$ cat src/rtl/apb_requester.sv
// APB initiator: queues local read/write commands and runs two-phase APB transfers on pclk.
// Optional ACCESS-phase timeout is compiled in with `define APB_REQ_TIMEOUT_EN.
module apb_requester #(
  parameter int CMD_DEPTH      = 2,
  parameter int TIMEOUT_CYCLES = 15
) (
  input  logic       pclk,
  input  logic       prstn,
  input  logic       cmd_valid,
  output logic       cmd_ready,
  input  logic       cmd_write,
  input  logic [3:0] cmd_addr,
  input  logic [7:0] cmd_wdata,
  output logic       rsp_valid,
  output logic [7:0] rsp_rdata,
  output logic       rsp_err,
  output logic       psel,
  output logic       penable,
  output logic       pwrite,
  output logic [3:0] paddr,
  output logic [7:0] pwdata,
  input  logic       pready,
  input  logic [7:0] prdata
);

  localparam int AW = $clog2(CMD_DEPTH);
  // An out-of-range configuration never raises cmd_ready.
  localparam bit CFG_OK = (CMD_DEPTH >= 2) && (CMD_DEPTH <= 8) &&
                          (TIMEOUT_CYCLES >= 1) && (TIMEOUT_CYCLES <= 255);

  typedef struct packed {
    logic       write;
    logic [3:0] addr;
    logic [7:0] wdata;
  } cmd_t;

  typedef enum logic [1:0] {IDLE, SETUP, ACCESS} state_t;

  state_t        state, state_nxt;
  cmd_t          mem [CMD_DEPTH];
  cmd_t          in_cmd, head;
  logic [AW-1:0] wr_ptr, rd_ptr;
  logic [AW:0]   count;
  logic          full, empty, push, store, pop, load, bypass, done, abort;
  logic          rdy_en;

  assign in_cmd    = '{write: cmd_write, addr: cmd_addr, wdata: cmd_wdata};
  assign full      = (count == (AW+1)'(CMD_DEPTH));
  assign empty     = (count == '0);
  assign cmd_ready = rdy_en & ~full;
  assign push      = cmd_valid & cmd_ready;
  // A command arriving into an empty FIFO at a completing edge goes straight to the bus.
  assign store     = push & ~bypass;
  assign head      = bypass ? in_cmd : mem[rd_ptr];

  assign psel      = (state != IDLE);
  assign penable   = (state == ACCESS);

`ifdef APB_REQ_TIMEOUT_EN
  localparam logic [7:0] TMO_LAST = 8'(TIMEOUT_CYCLES - 1);
  logic [7:0] tmo_cnt;

  always_ff @(posedge pclk or negedge prstn) begin
    if (!prstn)                       tmo_cnt <= '0;
    else if (state == SETUP)          tmo_cnt <= '0;
    else if (state == ACCESS && !pready) tmo_cnt <= tmo_cnt + 8'd1;
  end
`endif

  always_comb begin
    state_nxt = state;
    pop       = 1'b0;
    load      = 1'b0;
    bypass    = 1'b0;
    done      = 1'b0;
    abort     = 1'b0;
    case (state)
      IDLE: begin
        if (!empty) begin
          state_nxt = SETUP;
          pop       = 1'b1;
          load      = 1'b1;
        end
      end
      SETUP: state_nxt = ACCESS;
      ACCESS: begin
        if (pready) begin
          done = 1'b1;
          if (!empty) begin
            state_nxt = SETUP;
            pop       = 1'b1;
            load      = 1'b1;
          end else if (push) begin
            state_nxt = SETUP;
            load      = 1'b1;
            bypass    = 1'b1;
          end else begin
            state_nxt = IDLE;
          end
        end
`ifdef APB_REQ_TIMEOUT_EN
        else if (tmo_cnt == TMO_LAST) begin
          abort     = 1'b1;
          state_nxt = IDLE;
        end
`endif
      end
      default: state_nxt = IDLE;
    endcase
  end

  always_ff @(posedge pclk or negedge prstn) begin
    if (!prstn) begin
      state  <= IDLE;
      rdy_en <= 1'b0;
    end else begin
      state  <= state_nxt;
      rdy_en <= CFG_OK;
    end
  end

  always_ff @(posedge pclk) begin
    if (store) mem[wr_ptr] <= in_cmd;
  end

  always_ff @(posedge pclk or negedge prstn) begin
    if (!prstn) begin
      wr_ptr <= '0;
      rd_ptr <= '0;
      count  <= '0;
    end else begin
      if (store) wr_ptr <= wr_ptr + 1'b1;
      if (pop)   rd_ptr <= rd_ptr + 1'b1;
      case ({store, pop})
        2'b10:   count <= count + 1'b1;
        2'b01:   count <= count - 1'b1;
        default: count <= count;
      endcase
    end
  end

  always_ff @(posedge pclk or negedge prstn) begin
    if (!prstn) begin
      pwrite <= 1'b0;
      paddr  <= '0;
      pwdata <= '0;
    end else if (load) begin
      pwrite <= head.write;
      paddr  <= head.addr;
      pwdata <= head.write ? head.wdata : 8'h00;
    end
  end

  always_ff @(posedge pclk or negedge prstn) begin
    if (!prstn) begin
      rsp_valid <= 1'b0;
      rsp_rdata <= '0;
    end else begin
      rsp_valid <= done | abort;
      rsp_rdata <= (done && !pwrite) ? prdata : 8'h00;
    end
  end

`ifdef APB_REQ_TIMEOUT_EN
  always_ff @(posedge pclk or negedge prstn) begin
    if (!prstn) rsp_err <= 1'b0;
    else        rsp_err <= abort;
  end
`else
  assign rsp_err = 1'b0;
`endif

endmodule

$ cat config.mk
export PLATFORM = ihp-sg13g2
export DESIGN_NAME = apb_requester
export DESIGN_NICKNAME = d
export VERILOG_FILES = /design/src/rtl/apb_requester.sv
export SDC_FILE = /design/constraint.sdc
export NUM_CORES = 1
export LEC_CHECK = 0
export ABC_AREA = 1
export BUFFER_PORTS_ARGS = -buffer_cell sg13g2_buf_2
export CAP_MARGIN = 15
export CORE_MARGIN = 30
export CORE_UTILIZATION = 55
export CTS_CLUSTER_DIAMETER = 120
export DETAILED_ROUTE_END_ITERATION = 10
export MAX_ROUTING_LAYER = Metal4
export PLACE_DENSITY_LB_ADDON = 0.08
export RECOVER_POWER = 100
export SYNTH_ARGS = -nofsm -noshare
export SYNTH_HDL_FRONTEND = slang
export SYNTH_SLANG_ARGS = --single-unit
$ cat constraint.sdc
create_clock -name pclk -period 1.3 [get_ports pclk]
set_input_delay 0.13 -clock pclk [delete_from_list [all_inputs] [get_ports pclk]]
set_output_delay 0.13 -clock pclk [all_outputs]
set_load 0.05 [all_outputs]
==> results.md, run 1 <==
* Pleak at around 180 nW
* Tap cells at 0
* Total of max-cap violations at 0
* Syn Std Cell Area at roughly 0.0045 sq mm
* Synthesized instance count at 270
* Fin crit period at roughly 1200 ps
* Final hold vios at 0
* Mapped Avg Cell Area at between 15 and 20 sq um
* CP Class: reg -> reg
* PD cells at ~1100 mW/mm^2
* Tot GR Track Use at 0.0714
* Final setup violation count at 0
* Setup ws final at ~81 ps
* Setup TNS at 0 ps
* Port Buffer Count at 49
* Sink Count at 55
* Initial antenna violation count at 0
* DP Worst Slack at between 60 and 70 ps
* Layout area overhead at 17.0%
* Crit path launch type: flop
* Row count at 23
* Count of pins over their slew limit at 0
* Slew headroom at 0.904
* Hold Buf Count CTS at 0
* Die area at approximately 0.023 sq mm
* Num CTS Buffers at 9
* Final Cycle Share at 0.938
* ANT cells at 0
* Worst min path class: in -> reg
* Final instance area at around 0.0053 sq mm
* Vias at 1,870
* Vias per cell at slightly above 5
* Clock Latency Late Sink at roughly 230 ps
* CP max stage delay at around 230 ps
* Critical-path top delay cell: dfrbpq_1
* Worst Path Required at around 1400 ps
* GRT overflow at 0
* Gp weighted congestion at 0.639
* Total power at approximately 6 mW
* Top-level port count at 51
* Worst-path maximum fanout at 8
* Vias in the first global route at approximately 2,000
* Drt first pass iters at 4
* Core area at 0.00785 sq mm
* DRC violations left at 0
* Yosys reg bits at 55
* DR iter-0 viols at 72
* Initial Utilization at 0.576
* Critical path capture point type: flop
* Slew @ Worst Pin at 240 ps
* Status: complete, no violations
* H-tree levels at 3
* Largest net degree at the start of global routing at 9
* RSZ-0062 raised after global routing: no
* Crit-path cells: inv_2 > nand2_1 > nand3_1 > buf_4 > nor2b_1 > nand2_2 > buf_4 > buf_4 > o21ai_1 > nand2_1 > nand2_1
* Peak VDD IR at about 17 mV
* Drt total wl at a little over 8000 um
* Post-CTS sizing at 0
* Fmax achieved at between 800 and 900 MHz
* First-pass GRT wire length at between 10,000 and 15,000 um
* Clk Tree Root Cell: buf_4
* Clock Tree Buf Depth at 2
* DIE WIDTH at ~150 um
* Sequential share of the synthesized area at 0.596
* Fraction of layout cells with a size suffix above 1 at 0.137
* Nets@finish at between 300 and 400
* Max-fanout violation count at 0
* DP Wirelength at about 6600 um
* Placement-stage cell area at between 0.005 and 0.006 sq mm
* Yosys Warn Count at 1
* Routed WL per cell at 22.5 um
* Die H at around 150 um
* Distinct cells, synth at 21
* Worst Path Arrival at about 1300 ps
* Clock slew at reported path FFs at 50 ps
* Post-route ant nets at 0
* CTS tree: built
* Clock Skew at 4.77 ps
-- final cells by class --
class | instances | area [sq um]
sequential | 55 | 2690
tie | 28 | 203
multi-input combinational | 178 | 1540
inverter | 24 | 140
clock buffer | 9 | 131
fill | 410 | 2560
timing repair buffer | 69 | 570
clock inverter | 1 | 5.44
-- critical path: cells and delay by family, from the launching register on --
kind,cells,cell delay [ps]
simple gates,6,420
buf+inv,4,350
flops,1,230
compound gates,1,100
-- report_power, final --
| group | total (mW) | internal [mW] | switching, mW |
|---|---|---|---|
| Sequential | 3.49 | 3.25 | 0.236 |
| Clock | 0.589 | 0.257 | 0.331 |
| Combinational | 1.97 | 0.685 | 1.28 |
| Total | 6.04 | 4.19 | 1.85 |
-- Yosys cell counts (all sizes together) --
cell,n,area share
nand3,2,0.0040
dfrbpq,55,0.60
nor2,10,0.018
nand2b,20,0.040
inv,24,0.031
nand2,63,0.11
buf,11,0.026
tielo,1,0.0016
tiehi,1,0.0016
a21oi,20,0.041
o21ai,39,0.078
nor2b,19,0.040
xnor2,5,0.016
-- cells in the final DEF, fill, tap and decap left out, drive strengths merged --
master and instances:
nand3 2, nand2 63, o21ai 39, a21oi 20, xnor2 5, nor2 10, nor2b 19, inv 25
dfrbpq 55, tiehi 27, buf 78, nand2b 20, tielo 1
-- state kept, by name, summed over array words and instances, names as in the netlist --
register and cells:
pwdata 8, state 2, count 2, rd_ptr 1
rsp_rdata 8, paddr 4, rsp_valid 1, rdy_en 1
pwrite 1, mem 26, wr_ptr 1
-- cell families (layout without fill, tap and decap cells) --
logic type	count (synthesis)	after routing	share of synthesized area
buf+inv	35	103	0.0574
xor+xnor	5	5	0.0161
other cells	2	28	0.00321
simple gates	114	114	0.208
flops	55	55	0.596
compound gates	59	59	0.120
-- worst paths after layout --
check	startpoint	end	slack, ps	cells after the start
worst min register to register	mem[0][7]	mem[0][7]	290	2
worst max-delay path	count[0]	pwdata[3]	80	11
max in group asynchronous	prstn	pwdata[3]	790	2
worst min-delay path	prdata[0]	rsp_rdata[0]	40	2
min in group asynchronous	prstn	count[0]	200	1
worst max register to register	count[0]	pwdata[3]	80	11
-- layer usage --
metal / wire length (um) / up-vias / global-route usage
Metal1: - / 1055 / -
Metal2: 4620 / 794 / 0.134
Metal3: 3480 / 21 / 0.0785
Metal4: 97 / 0 / 0
Metal5: 0 / - / -
-- through the flow --
stage | hold WS (ps) | util | std cells
2_1_floorplan | 220 | - | 296
3_3_place_gp | 277 | 0.661 | 352
3_5_place_dp | 281 | 0.661 | 352
4_1_cts | 33.6 | 0.678 | 362
5_1_grt | 21.5 | 0.674 | 364
6_report | 44.6 | 0.674 | 364
-- timing repair --
action	in CTS	in global routing
hold endpoints to repair	0	0
setup buffers	0	2
endpoints found under the setup margin	0	24
No activity file was read; power rests on OpenSTA's default activity.
==> inputs of run 2 (changes only) <==
--- a/config.mk
+++ b/config.mk
@@ -9,7 +9,7 @@
 export BUFFER_PORTS_ARGS = -buffer_cell sg13g2_buf_2
 export CAP_MARGIN = 15
 export CORE_MARGIN = 30
-export CORE_UTILIZATION = 55
+export CORE_UTILIZATION = 39
 export CTS_CLUSTER_DIAMETER = 120
 export DETAILED_ROUTE_END_ITERATION = 10
 export MAX_ROUTING_LAYER = Metal4
==> run 2 against run 1 <==
  * First-iteration DRC count decreased by 29%
  * Sequential share of layout area is 0.28 points lower
  * Global-route usage fell by 1.5 points
  * Via count rose by 1.4%
  * Count of clock-buffer cells in the layout unchanged
  * Routed wire length rose by 0.12%
  * Worst hold slack gained 0.71 ps
  * Die area rose by 24%
  * Sequential power barely moved
  * Non-clock buffer count up 6
  * Worst setup slack better by 59 ps
  * Power fell by 0.10%
  * Critical endpoint is now pwdata[4]
==> results.md, run 2 (synthesis gave the netlist of run 1 again) <==
* Status: complete, no violations
* Worst Path Required at ~1400 ps
* Vias per cell at between 5 and 6
* Nets@finish at roughly 400
* Final setup violation count at 0
* Row count at 28
* Post-CTS sizing at 0
* DRC violations left at 0
* WL Metal4 at 60 um
* Peak VDD IR at around 14 mV
* CP Class: reg -> reg
* Initial Utilization at 0.399
* DR iter-0 viols at around 50
* Biggest registers after layout: mem: 26 flops, pwdata: 8 flops, rsp_rdata: 8 flops
* Final instance area at roughly 0.0053 sq mm
* Most common cell after layout, fill and taps aside: nand2_1
* Worst Path Arrival at between 1000 and 1500 ps
* GRT overflow at 0
* Fin crit period at about 1200 ps
* Count of pins over their slew limit at 0
* Crit-path cells: inv_2 > nand2_1 > nand3_1 > buf_4 > inv_1 > nand2_1 > nand2_2 > nand2_2 > nor2b_2 > buf_2 > nand2_1 > nand2_1
* Worst min path class: in -> reg
* Vias at 1,897
* Num CTS Buffers at 9
* Port Buffer Count at just under 50
* Multi-input logic area at 0.00154 sq mm
* Clock Tree Buf Depth at 2
* Final core occ at 0.469
* CP max stage delay at around 230 ps
* Core area at ~0.011 sq mm
* Slew headroom at 0.905
* Metal2 wire length at between 4000 and 5000 um
* Tot GR Track Use at 0.0562
* Largest net degree at the start of global routing at 9
* PD cells at 1140 mW/mm^2
* Initial antenna violation count at 0
* Drt first pass iters at 4
* Buf/Inv on CP at 4
* DIE WIDTH at about 170 um
* Critical-path top delay cell: dfrbpq_1
* Post-route ant nets at 0
* DP Wirelength at 6550 um
* Clock Latency Late Sink at 240 ps
* Top-level port count at ~50
* Vias in the first global route at 2,018
* Total of max-cap violations at 0
* Clk Tree Root Cell: buf_4
* Metal3 wire len at 3930 um
* Critical path capture point type: flop
* Slew @ Worst Pin at approximately 240 ps
* Fraction of layout cells with a size suffix above 1 at 0.130
* H-tree levels at 3
* CTS tree: built
* Reg area at between 0.002 and 0.003 sq mm
* Final hold vios at 0
* Routed WL per cell at 22.2 um
* Drt total wl at 8200 um
* Setup TNS at 0 ps
* RSZ-0062 raised after global routing: no
* Fmax achieved at around 860 MHz
* CP delay by family, top: simple AND/OR/NAND/NOR gates
* Worst-path maximum fanout at 7
* Clock Skew at 7.02 ps
* Clock slew at reported path FFs at about 50 ps
* Sink Count at 55
* ANT cells at 0
* Crit path launch type: flop
* Final Cycle Share at 0.893
* Die area at 0.0281 sq mm
* Largest register FFs at 26
* Most frequent cells in the layout: 58 x nand2_1, 55 x dfrbpq_1, 48 x buf_1
* Fill cells at 711
* First-pass GRT wire length at approximately 13,000 um
* Tap cells at 0
* Placement-stage cell area at between 0.005 and 0.006 sq mm
* Pleak at a little under 400 nW
* Layout area overhead at 17.6%
* Die H at 168 um
* Max-fanout violation count at 0
* Most flop-heavy register: mem
* Most used cell, CP: nand2_1
* Gp weighted congestion at ~0.63
run 2: changes by cell type in the layout (fill, tap and decap cells not counted), sizes merged:
cell and delta:
buf +6
run 2: final timing paths:
kind | from | endpoint | slack, ps | depth (start not counted)
max in group asynchronous | prstn | pwdata[6] | 780 | 2
max | count[0] | pwdata[4] | 140 | 12
max reg2reg | count[0] | pwdata[4] | 140 | 12
min | prdata[2] | rsp_rdata[2] | 50 | 2
min in group asynchronous | prstn | pwdata[2] | 220 | 1
min reg2reg | mem[1][11] | mem[1][11] | 290 | 2
run 2: power by group:
group          internal (mW)  switching, mW
registers               3.25          0.222
logic                  0.700           1.25
clock network          0.258          0.361
total                   4.21           1.83
run 2: repair_timing:
action	in CTS	in global routing
hold endpoints to repair	0	0
hold buffers	0	0
setup buffers	0	3
endpoints found under the setup margin	0	15
run 2: stage by stage:
stage,setup WS (ps),power (mW),cells,hold slack [ps]
4_1_cts,70.8,6.18,367,32.2
3_3_place_gp,130,5.55,357,277
6_report,139,6.04,370,45.3
3_5_place_dp,106,5.56,357,281
2_1_floorplan,305,4.99,296,220
5_1_grt,20.2,6.41,370,15.4
run 2: area by class of cell:
type,count,share of cell area
inverters,24,0.0263
multi-input cells,178,0.290
repair buffers,75,0.113
flip-flops and latches,55,0.507
clock inverters,1,0.00102
clock buffers,9,0.0246
tie cells,28,0.0382
run 2: metal layers:
layer / track usage / share of wire / vias up
Metal2: 0.0948 / 0.51 / 812
Metal4: 0 / 0.0073 / 0
Metal3: 0.0699 / 0.48 / 18
Metal5: - / 0 / -
Metal1: - / - / 1067
==> inputs of run 3 (changes only) <==
--- a/config.mk
+++ b/config.mk
@@ -5,7 +5,6 @@
 export SDC_FILE = /design/constraint.sdc
 export NUM_CORES = 1
 export LEC_CHECK = 0
-export ABC_AREA = 1
 export BUFFER_PORTS_ARGS = -buffer_cell sg13g2_buf_2
 export CAP_MARGIN = 15
 export CORE_MARGIN = 30
==> run 3 against run 2 <==
  * Sequential cell count unchanged
  * Non-clock buffer count down 7
  * Critical path depth down 6
  * Largest cell class unchanged
==> results.md, run 3 <==
* DRC violations left at 0
* Vias per cell at about 5.5
* Cell with the most instances after synthesis: dfrbpq_1
* Tot GR Track Use at 0.0550
* DP Wirelength at roughly 6000 um
* DIE WIDTH at 166 um
* Drt total wl at between 7000 and 8000 um
* Largest net degree at the start of global routing at 9
* Row count at 28
* Vias at between 1,500 and 2,000
* Syn Std Cell Area at 0.00442 sq mm
* Distinct cells, synth at 29
* Yosys Warn Count at 1
* Clk Tree Root Cell: buf_4
* Final Cycle Share at 0.925
* Sequential share of the synthesized area at 0.610
* XOR/XNOR share of the synthesized area at 0.00329
* Total of max-cap violations at 0
* Gp weighted congestion at 0.658
* Worst Path Required at between 1000 and 1500 ps
* Drt first pass iters at 4
* Die H at ~170 um
* Nets@finish at 309
* Reg area at ~0.0027 sq mm
* Setup TNS at 0 ps
* CP Class: reg -> reg
* Biggest registers after layout: mem: 26 flops, pwdata: 8 flops, rsp_rdata: 8 flops
* Die area at 0.0277 sq mm
* Clock power share at 0.102
* Most frequent cells in the layout: 55 x dfrbpq_1, 52 x buf_2, 49 x mux2_1
* Critical path capture point type: flop
* Combinational power share at 0.316
* Fill cells at around 670
* Worst-path maximum fanout at 8
* PD cells at 1130 mW/mm^2
* Yosys reg bits at between 50 and 60
* Clock Tree Buf Depth at 2
* Port Buffer Count at 49
* Sink Count at between 50 and 60
* Worst Path Arrival at between 1000 and 1500 ps
* Routed WL per cell at 27.9 um
* Compound-gate portion of the synthesized area at 0.0583
* Post-CTS sizing at 0
* Worst min path class: in -> reg
* Most common cell after layout, fill and taps aside: dfrbpq_1
* Cell taking the most area after synthesis: dfrbpq_1
* Synth cell count leaders: 55 x dfrbpq_1, 49 x mux2_1, 13 x inv_1
* Mapped Avg Cell Area at around 23 sq um
* P_int at 4.39 mW
* First-pass GRT wire length at about 12,000 um
* Fmax achieved at slightly above 800 MHz
* CTS tree: built
* Core area at between 0.01 and 0.015 sq mm
* Tap cells at 0
* Top cells by area, synth: dfrbpq_1 61%, mux2_1 20%, o21ai_1 2.5%
* DR iter-0 viols at a little over 50
* Largest family of logic cells by synthesized area: multiplexers
* Max-fanout violation count at 0
* Placement-stage cell area at around 0.0050 sq mm
* Sequential share of power at 0.582
* Clock Skew at roughly 4.8 ps
* Num CTS Buffers at 9
* Layout area overhead at 18.4%
* Initial Utilization at 0.393
* Status: complete, no violations
* Primary FF master, synth: dfrbpq_1
* Multi-input logic area at approximately 0.0015 sq mm
* Count of pins over their slew limit at 0
* Most flop-heavy register: mem
* Multiplexer area fraction after synthesis at 0.201
* Final setup violation count at 0
* Clock Latency Late Sink at approximately 240 ps
* Peak VDD IR at around 6.7 mV
* Pleak at approximately 400 nW
* Slew headroom at 0.894
* H-tree levels at 3
* Fin crit period at between 1000 and 1500 ps
* Switch Pwr at around 1.5 mW
* Synth top area share at 0.610
* RSZ-0062 raised after global routing: no
* Initial antenna violation count at 0
* Clock slew at reported path FFs at ~50 ps
* Fraction of layout cells with a size suffix above 1 at 0.251
* Largest register FFs at 26
* GRT overflow at 0
* Crit path launch type: flop
* Vias in the first global route at 1,809
* Slew @ Worst Pin at roughly 270 ps
* Synthesized instance count at between 150 and 200
* Post-route ant nets at 0
* Switch share at 0.258
* Final hold vios at 0
* Final instance area at between 0.005 and 0.006 sq mm
* ANT cells at 0
* Simple-Gate Fraction of Synth Area at 0.0760
* Top-level port count at around 50
run 3: cell types whose count changed in the layout (fill, tap and decap cells not counted), sizes merged, moves of 16 or more:
cell,change
a21oi,-16
mux2,+49
nand2,-57
nand2b,-17
nor2b,-18
o21ai,-27
run 3: layout make-up:
class | count | share of cell area
multi-input combinational | 109 | 0.286
inverter | 13 | 0.0135
tie | 28 | 0.0389
sequential | 55 | 0.515
clock inverter | 1 | 0.00104
clock buffer | 9 | 0.0250
timing repair buffer | 68 | 0.120
run 3: through the flow:
step                      instances  setup slack (ps)  total power [mW]  hold slack, ps  utilization
after global routing            283              6.21              6.24            8.69        0.466
after global placement          269               116              5.37             281        0.449
after detailed placement        269              65.4              5.38             281        0.449
after floorplan                 214               253              4.90             217            -
final                           283              97.0              5.92            38.1        0.466
after CTS                       279              59.9              6.00            25.4        0.461
run 3: final timing paths:
path                       startpoint      endpoint  slack (ps)  depth (start not counted)
max in group asynchronous       prstn  rsp_rdata[6]         840                          2
max reg2reg                  state[0]     mem[1][4]         100                          6
max                          state[0]     mem[1][4]         100                          6
min in group asynchronous       prstn      state[1]         180                          1
min                         prdata[1]  rsp_rdata[1]          40                          2
min reg2reg                 pwdata[4]     pwdata[4]         300                          2
run 3: logic make-up (layout without fill, tap and decap cells):
kind of cell,after synthesis,in the layout
simple gates,34,34
mux,49,49
buf+inv,22,91
flops,55,55
other cells,2,28
xor+xnor,1,1
compound gates,25,25
run 3: layer usage:
layer   wire, um  global-route usage  share of wire
Metal5         0                   -              0
Metal2      3840              0.0892           0.49
Metal4        41                   0         0.0052
Metal3      4000              0.0713           0.51
run 3: worst max-delay path, stage by stage, from the launching register on:
cell and delay, ps:
dfrbpq_1 220, nand3b_1 90, buf_4 100, a21oi_2 80, nor3_2 100, buf_1 260
mux2_1 220
run 3: power by group through the flow:
stage / combinational [mW] / clock [mW] / sequential [mW]
6_report: 1.87 / 0.606 / 3.44
5_1_grt: 2.05 / 0.693 / 3.50
4_1_cts: 1.90 / 0.638 / 3.45
3_5_place_dp: 1.89 / 0 / 3.48
3_3_place_gp: 1.89 / 0 / 3.49
2_1_floorplan: 1.20 / 0 / 3.71
run 3: timing repair:
item,4_1_cts,5_1_grt
endpoints found under the setup margin,0,7
hold buffers,0,0
setup buffers,0,4
